### src/rtl/pakout_ser_pkg.sv
// Shared definitions for the packet-out serializer and packet-in receiver.
// Both ends derive message width and packet count from the same functions.
package pakout_ser_pkg;

  localparam logic ON  = 1'b1;
  localparam logic OFF = 1'b0;

  localparam int ASZ_D = 6;
  localparam int DSZ_D = 4;
  localparam int RSZ_D = 4;
  localparam int PSZ_D = 4;

  function automatic int msz_f(input int a, input int d, input int r);
    return 2 * a + d + r;
  endfunction

  function automatic int np_f(input int m, input int p);
    return (m + p - 1) / p;
  endfunction

  typedef enum logic [1:0] {
    GAP,
    SEND,
    RELEASE
  } pk_st_e;

endpackage

### src/rtl/pakout_chnl_src.sv
// 4-phase packet output channel: owns pk_req/pk_dat/pk_fst and the
// SEND/RELEASE/GAP sequencing; asks the parent for the next packet.
module pakout_chnl_src
  import pakout_ser_pkg::*;
#(
  parameter int PSZ = PSZ_D
) (
  input  logic           i_clk,
  input  logic           reset,
  input  logic           ld,
  input  logic [PSZ-1:0] ld_dat,
  input  logic [PSZ-1:0] nx_dat,
  input  logic           last,
  input  logic           pk_ack,
  output logic [PSZ-1:0] pk_dat,
  output logic           pk_fst,
  output logic           pk_req,
  output logic           adv,
  output logic           fin
);

  pk_st_e         st_q, st_d;
  logic           req_q, req_d;
  logic           fst_q, fst_d;
  logic [PSZ-1:0] dat_q, dat_d;

  always_ff @(posedge i_clk or posedge reset) begin
    if (reset) begin
      st_q  <= GAP;
      req_q <= OFF;
      fst_q <= OFF;
      dat_q <= '0;
    end else begin
      st_q  <= st_d;
      req_q <= req_d;
      fst_q <= fst_d;
      dat_q <= dat_d;
    end
  end

  always_comb begin
    st_d  = st_q;
    req_d = req_q;
    fst_d = fst_q;
    dat_d = dat_q;
    adv   = OFF;
    fin   = OFF;
    unique case (st_q)
      GAP: begin
        // Acks seen here are spurious and deliberately ignored.
        if (ld) begin
          st_d  = SEND;
          req_d = ON;
          fst_d = ON;
          dat_d = ld_dat;
        end
      end
      SEND: begin
        if (pk_ack == ON) begin
          req_d = OFF;
          st_d  = RELEASE;
        end
      end
      RELEASE: begin
        if (pk_ack == OFF) begin
          if (last) begin
            fin  = ON;
            st_d = GAP;
          end else begin
            adv   = ON;
            dat_d = nx_dat;
            fst_d = OFF;
            req_d = ON;
            st_d  = SEND;
          end
        end
      end
      default: st_d = GAP;
    endcase
  end

  assign pk_dat = dat_q;
  assign pk_fst = fst_q;
  assign pk_req = req_q;

endmodule

### src/rtl/pakout_ser.sv
// Message-to-packet serializer: captures {src,dst,dat,red} over 4-phase
// req/ack and emits NP packets, MSB first, on a second 4-phase channel.
module pakout_ser
  import pakout_ser_pkg::*;
#(
  parameter int ASZ = ASZ_D,
  parameter int DSZ = DSZ_D,
  parameter int RSZ = RSZ_D,
  parameter int PSZ = PSZ_D
) (
  input  logic           i_clk,
  input  logic           reset,
  input  logic [ASZ-1:0] mi_src,
  input  logic [ASZ-1:0] mi_dst,
  input  logic [DSZ-1:0] mi_dat,
  input  logic [RSZ-1:0] mi_red,
  input  logic           mi_req,
  output logic           mi_ack,
  output logic [PSZ-1:0] pk_dat,
  output logic           pk_fst,
  output logic           pk_req,
  input  logic           pk_ack,
  output logic           busy
);

  localparam int MSZ = msz_f(ASZ, DSZ, RSZ);
  localparam int NP  = np_f(MSZ, PSZ);
  localparam int WSZ = NP * PSZ;
  localparam int IW  = (NP > 1) ? $clog2(NP) : 1;

  logic [WSZ-1:0] sr_q, sr_d;
  logic [IW-1:0]  idx_q, idx_d;
  logic           busy_q, busy_d;
  logic           ack_q, ack_d;

  logic [WSZ-1:0] w_ext;
  logic [WSZ-1:0] sr_sh;
  logic           cap;
  logic           last;
  logic           adv;
  logic           fin;

  assign w_ext = WSZ'({mi_src, mi_dst, mi_dat, mi_red});
  assign sr_sh = sr_q << PSZ;
  assign cap   = !busy_q && mi_req && !ack_q;
  assign last  = (idx_q == IW'(NP - 1));

  always_ff @(posedge i_clk or posedge reset) begin
    if (reset) begin
      sr_q   <= '0;
      idx_q  <= '0;
      busy_q <= OFF;
      ack_q  <= OFF;
    end else begin
      sr_q   <= sr_d;
      idx_q  <= idx_d;
      busy_q <= busy_d;
      ack_q  <= ack_d;
    end
  end

  always_comb begin
    sr_d   = sr_q;
    idx_d  = idx_q;
    busy_d = busy_q;
    ack_d  = ack_q;
    if (cap) begin
      sr_d   = w_ext;
      idx_d  = '0;
      busy_d = ON;
      ack_d  = ON;
    end else begin
      if (adv) begin
        sr_d  = sr_sh;
        idx_d = idx_q + 1'b1;
      end
      if (fin) busy_d = OFF;
    end
    // Message-side release runs regardless of packet progress.
    if (ack_q && !mi_req) ack_d = OFF;
  end

  pakout_chnl_src #(
    .PSZ(PSZ)
  ) u_chnl (
    .i_clk  (i_clk),
    .reset  (reset),
    .ld     (cap),
    .ld_dat (w_ext[WSZ-1 -: PSZ]),
    .nx_dat (sr_sh[WSZ-1 -: PSZ]),
    .last   (last),
    .pk_ack (pk_ack),
    .pk_dat (pk_dat),
    .pk_fst (pk_fst),
    .pk_req (pk_req),
    .adv    (adv),
    .fin    (fin)
  );

  assign mi_ack = ack_q;
  assign busy   = busy_q;

endmodule
### config.mk
export PLATFORM = asap7
export DESIGN_NAME = pakout_ser
export DESIGN_NICKNAME = d
export VERILOG_FILES = /design/src/rtl/pakout_ser_pkg.sv /design/src/rtl/pakout_chnl_src.sv /design/src/rtl/pakout_ser.sv
export SDC_FILE = /design/constraint.sdc
export NUM_CORES = 1
export LEC_CHECK = 0
export BUFFER_PORTS_ARGS = -buffer_cell BUFx4_ASAP7_75t_R
export CAP_MARGIN = 30
export CORE_UTILIZATION = 60
export CORNER = TC
export CTS_BUF_LIST = BUFx8_ASAP7_75t_R
export CTS_CLUSTER_DIAMETER = 50
export DETAILED_ROUTE_END_ITERATION = 16
export GPL_TIMING_DRIVEN = 0
export PLACE_DENSITY = 0.86
export SKIP_CTS_REPAIR_TIMING = 1
export SLEW_MARGIN = 15
export SYNTH_ARGS = -nofsm -noshare
export SYNTH_HDL_FRONTEND = slang
export SYNTH_SLANG_ARGS = --single-unit
### constraint.sdc
# times in ps, capacitances in fF
create_clock -name i_clk -period 630 [get_ports i_clk]
set_input_delay 126 -clock i_clk [delete_from_list [all_inputs] [get_ports i_clk]]
set_output_delay 126 -clock i_clk [all_outputs]
set_load 2 [all_outputs]
==> flow_summary.yaml, run 1 <==
floorplan:
  die_w_um: 8.28
  io_pins: 32
  dieArea_um2: 68.5
  die_y_um: 8.28
  core_um2: 36.9
  start_util_pct: 64.1
  num_rows: 22
pwr:
  ir_drop_mv: 2.91
  p_leak_uw: 0.0227
  pwr_density_cell_nw_per_um2: 9340
grt:
  track_usage_pct: 8.66
  grt_pass1_wl_um: 739
  grt_pass1_vias: 1633
  overflow: 0
  grt_max_degree: 30
setup_path:
  worstPathArrival_ps: 196
  cp_top_family: "buffers and inverters"
  cpMaxStageDelayCell: "DFFASRHQNx1"
  worst-r2r-setup-slack_ps: 380
  reg2reg_from: "idx_q[0]"
  endpoint_kind: "output port"
  crit_cells: 3
  critPathRequiredTime_ps: 504
  cp_max_fo: 10
  start_kind: "flip-flop"
  cp-endpoint: "busy"
  crit_buf_inv: 3
  max_stage_delay_ps: 67
  critical_path_class: "flip-flop to output port"
  r2r_cells: 5
  reg2reg_to: "u_chnl.pk_dat[0]"
  crit_path_start: "busy"
  crit_path_cell_trace: "BUFx2 -> INVx1 -> BUFx4"
drt:
  drtAntennaViolNets: 0
  vias_per_cell: 6.43
  drc: 0
  top_layer_used: "M5"
  m4_length_um: 54
  drt_iter0_markers: 48
  m3WireLength_um: 227
  wl_um: 448
  vias: 1722
  first_pass_iters: 3
  drt-wirelength-per-cell_um: 1.67
  drt-m2-wl_um: 147
hold_path:
  hp-class: "flip-flop to flip-flop"
  min_from: "sr_q[15]"
  whs_path_depth: 2
finish:
  final_nets: 248
  area_delta_synth_final_pct: 28.6
  fin_util_pct: 82.5
  layout.cells.non_filler: 268
  layout-drive-gt1-share_pct: 42.0
  num_antenna_cells: 0
flow_run:
  cap_violations: 0
yosys:
  async_flop_share_pct: 100
  synth_top_area_cell: "DFFASRHQNx1"
  ys_ff_latch: 29
  synth_top_area_share_pct: 46.5
  synth_common_cells: "DFFASRHQNx1 (29), INVx1 (27), OA21x2 (17)"
  yosysWarningCount: 1
  post_synth.cell_area_avg_um2: 0.150
  synth_ff_type: "DFFASRHQNx1"
  synth_area_leaders: "DFFASRHQNx1 (46%), OA21x2 (7.3%), INVx1 (5.0%)"
  syn_area_um2: 23.6
  netlist_instances: 158
  seq_area_frac_synth_pct: 46.5
  synthMostInstantiatedCell: "DFFASRHQNx1"
  synth_cell_types: 30
clock_tree:
  cts_sinks: 29
  cts_tree: "done"
  path_clk_slew_ps: 13
  clk_path_buf_depth: 2
  numCtsBuffers: 5
  cts_htree_levels: 2
  root_buffer: "BUFx8"
  clk_latency_ps: 46
place:
  placed_cells: 261
  place.gp.congestion: 0.481
  io_buffers: 31
  dpl.hpwl_um: 337
sta:
  fmax_mhz: 3110
  relSlewSlack_pct: 22.7
  fin_skew_ps: 1.94
  worst_pin_slew_ps: 247
  setup-tns-final_ps: 0
  setup_viol: 0
  rsz0062_at_grt: "false"
  hold_viol: 0
  slew_viol_final: 0
  period_needed_ps: 322
  fin_crit_sh_pct: 51.1
status:
  status: "complete, no violations"
## power by group
group | switching [uW] | total, uW | internal (uW)
logic | 57.2 | 127 | 70.1
registers | 16.4 | 106 | 89.2
clock network | 18.6 | 51.0 | 32.5
## placed cells by master, fill, tap and decap left out, drive strengths merged
cell	count
OR4	1
TIEHI	29
NAND2	3
AND4	4
AND2	7
NAND3	1
AO21	2
OR3	7
BUF	49
AO22	4
INV	29
DFFASRHQN	29
OAI21	2
AOI221	4
OA211	4
XOR2	1
OR5	1
OA21	17
AOI21	4
AO33	8
AND3	3
OR2	2
OAI22	8
NOR2	5
## layer usage
layer  track usage (%)  vias up
M5                3.22        0
M1                   -      659
M3                17.0      116
M2                18.1      927
M7                   0        -
M4                4.12       20
M6                   0        0
## cells by family after synthesis
kind of cell | after synthesis | share of synthesized area [%]
other cells | 1 | 0.185
simple gates | 34 | 13.6
xor+xnor | 1 | 0.678
buf+inv | 40 | 10.2
compound gates | 53 | 28.8
flops | 29 | 46.5
## worst reg2reg max path, stage by stage, from the launching register on
cell,delay (ps)
DFFASRHQNx1,75
NAND2x1,32
NOR2x1,31
BUFx2,43
OA211x2,38
AOI21x1,13
## area by class of cell
class                           count  area (um2)
Sequential cell                    29        11.0
Multi-Input combinational cell     88        10.2
Fill cell                         169        6.47
Timing Repair Buffer               31        3.16
Tap cell                           44        1.28
Tie cell                           29        1.27
Inverter                           28        1.25
Buffer                             12        1.17
Clock buffer                        6        1.05
Clock inverter                      1      0.0437
## metrics by stage
| step | hold WS, ps | instance area, um2 | total power [uW] | setup WS, ps |
|---|---|---|---|---|
| floorplan | 69.7 | 24.9 | 207 | 361 |
| finish | 71.9 | 30.4 | 284 | 308 |
| detailed placement | 71.8 | 29.3 | 233 | 321 |
| global route | 73.3 | 30.4 | 293 | 303 |
| CTS | 71.9 | 30.4 | 284 | 308 |
| global placement | 71.6 | 29.3 | 231 | 322 |
## worst min-delay path by stage
stage	endpoint
global placement	sr_q[15]
global route	sr_q[15]
finish	sr_q[15]
floorplan	sr_q[15]
detailed placement	sr_q[8]
CTS	sr_q[14]
## state kept, by name (all words and copies together), names as in the netlist
signal	count
sr_q	16
u_chnl.pk_dat	4
idx_q	3
u_chnl.st_q	2
busy	1
mi_ack	1
u_chnl.pk_fst	1
u_chnl.pk_req	1
Note: power is estimated with default switching activity, not from simulation.
==> run 2: changes to the inputs <==
--- a/config.mk
+++ b/config.mk
@@ -7,13 +7,13 @@
 export LEC_CHECK = 0
 export BUFFER_PORTS_ARGS = -buffer_cell BUFx4_ASAP7_75t_R
 export CAP_MARGIN = 30
-export CORE_UTILIZATION = 60
+export CORE_UTILIZATION = 58
 export CORNER = TC
 export CTS_BUF_LIST = BUFx8_ASAP7_75t_R
 export CTS_CLUSTER_DIAMETER = 50
 export DETAILED_ROUTE_END_ITERATION = 16
 export GPL_TIMING_DRIVEN = 0
-export PLACE_DENSITY = 0.86
+export PLACE_DENSITY = 0.83
 export SKIP_CTS_REPAIR_TIMING = 1
 export SLEW_MARGIN = 15
 export SYNTH_ARGS = -nofsm -noshare
==> constraint.sdc (replaced) <==
# times in ps, capacitances in fF
create_clock -name i_clk -period 330 [get_ports i_clk]
set_input_delay 66 -clock i_clk [delete_from_list [all_inputs] [get_ports i_clk]]
set_output_delay 66 -clock i_clk [all_outputs]
set_load 2 [all_outputs]
==> run 2 against run 1 <==
Sequential power is 92% higher. Non-clock buffer count unchanged. Clock skew decreased by 0.085 ps. Hold slack lost 26 ps. Clock-buffer cell count fell by 1. Largest power group unchanged.
==> flow_summary.yaml, run 2 (synthesis results as in run 1) <==
status:
  status: "complete, no violations"
grt:
  overflow: 0
  grt_max_degree: 30
  grt_pass1_wl_um: 756
  grt_pass1_vias: 1738
  track_usage_pct: 8.67
place:
  io_buffers: 31
  place_area_um2: 29.4
  dpl.hpwl_um: 333
  place.gp.congestion: 0.493
sta:
  fin_skew_ps: 1.86
  period_needed_ps: 263
  setup-tns-final_ps: 0
  hold_viol: 0
  fmax_mhz: 3800
  setup_viol: 0
  fin_crit_sh_pct: 79.7
  rsz0062_at_grt: "false"
  relSlewSlack_pct: 22.3
  slew_viol_final: 0
  worst_pin_slew_ps: 249
setup_path:
  critical_path_class: "flip-flop to output port"
  worstPathArrival_ps: 197
  critPathRequiredTime_ps: 264
  start_kind: "flip-flop"
  cp_max_fo: 10
  endpoint_kind: "output port"
finish:
  num_antenna_cells: 0
  largest_reg_flops: 16
  layout-drive-gt1-share_pct: 42.2
  area_delta_synth_final_pct: 28.6
  final_common_cell: "BUFx4"
  final_nets: 248
  final_area_um2: 30.4
  layout_common_cells: "BUFx4 (31), DFFASRHQNx1 (29), TIEHIx1 (29)"
  largest-register: "sr_q"
drt:
  drt_iter0_markers: 25
  drtAntennaViolNets: 0
  vias: 1764
  m3WireLength_um: 231
  drc: 0
  vias_per_cell: 6.51
  drt-m2-wl_um: 146
  wl_um: 458
  m4_length_um: 53
  first_pass_iters: 4
  drt-wirelength-per-cell_um: 1.69
floorplan:
  die_y_um: 8.39
  die_w_um: 8.39
  dieArea_um2: 70.3
  core_um2: 39.2
  io_pins: 32
  start_util_pct: 60.3
  num_rows: 23
pwr:
  ir_drop_mv: 6.42
  clockPowerShare_pct: 17.1
  pwr_density_cell_nw_per_um2: 17600
  p_switching_uw: 179
  swShare_pct: 33.4
  power.internal_uw: 357
  p_comb_share_pct: 45.2
  p_leak_uw: 0.0226
  seqPwrFrac_pct: 37.8
clock_tree:
  clk_latency_ps: 46
  clk_path_buf_depth: 2
  cts_tree: "done"
  cts_sinks: 29
  path_clk_slew_ps: 14
  cts_htree_levels: 2
  numCtsBuffers: 5
  root_buffer: "BUFx8"
flow_run:
  cap_violations: 0
hold_path:
  hp-class: "input port to flip-flop"
[run 2: cell count changes in the layout (fill, tap and decap cells not counted)]
cell   change
BUFx8      -1
INVx2      +2
[run 2: final timing paths]
check | startpoint | endpoint | slack, ps | cells after the start
worst max-delay path | busy | busy | 67 | 3
worst min-delay path | mi_dst[4] | sr_q[12] | 46 | 3
worst max register to register | idx_q[0] | u_chnl.pk_dat[0] | 85 | 5
worst min register to register | u_chnl.pk_fst | u_chnl.pk_fst | 73 | 2
max in group asynchronous | reset | sr_q[11] | 200 | 2
min in group asynchronous | reset | u_chnl.pk_req | 90 | 2
[run 2: power groups by stage]
stage,clock network [uW],registers (uW),logic [uW]
global route,96.5,205,253
detailed placement,0,204,241
finish,91.7,203,242
CTS,92.3,202,242
floorplan,0,198,197
global placement,0,203,238
[run 2: critical path, stage by stage, from the launching register on]
cell and delay (ps):
DFFASRHQNx1 68, BUFx2 38, INVx1 16, BUFx4 28
[run 2: final cells by class]
class	count	area, um2
tie	29	1.27
timing repair buffer	31	3.16
clock buffer	5	0.875
tap	46	1.34
sequential	29	11.0
clock inverter	3	0.160
buffer	12	1.17
inverter	28	1.25
fill	222	8.82
multi-input combinational	88	10.2
[run 2: metal layers]
layer  vias up  track usage, %  share of wire [%]
M1         660               -                  -
M2         939            18.1                 32
M3         137            17.1                 50
M4          28            3.48                 12
M5           0            4.16                5.9
M6           0               0                  0
M7           -               0                  0
[run 2: stage by stage]
step	hold slack [ps]	instances	total power, uW	worst slack [ps]	utilization, %
after detailed placement	71.5	263	445	79.4	74.9
after global placement	71.8	263	441	82.1	74.9
after CTS	45.7	271	537	67.0	77.5
final	45.7	271	537	67.0	77.5
after floorplan	68.9	186	395	96.6	-
after global routing	44.7	271	554	60.4	77.5
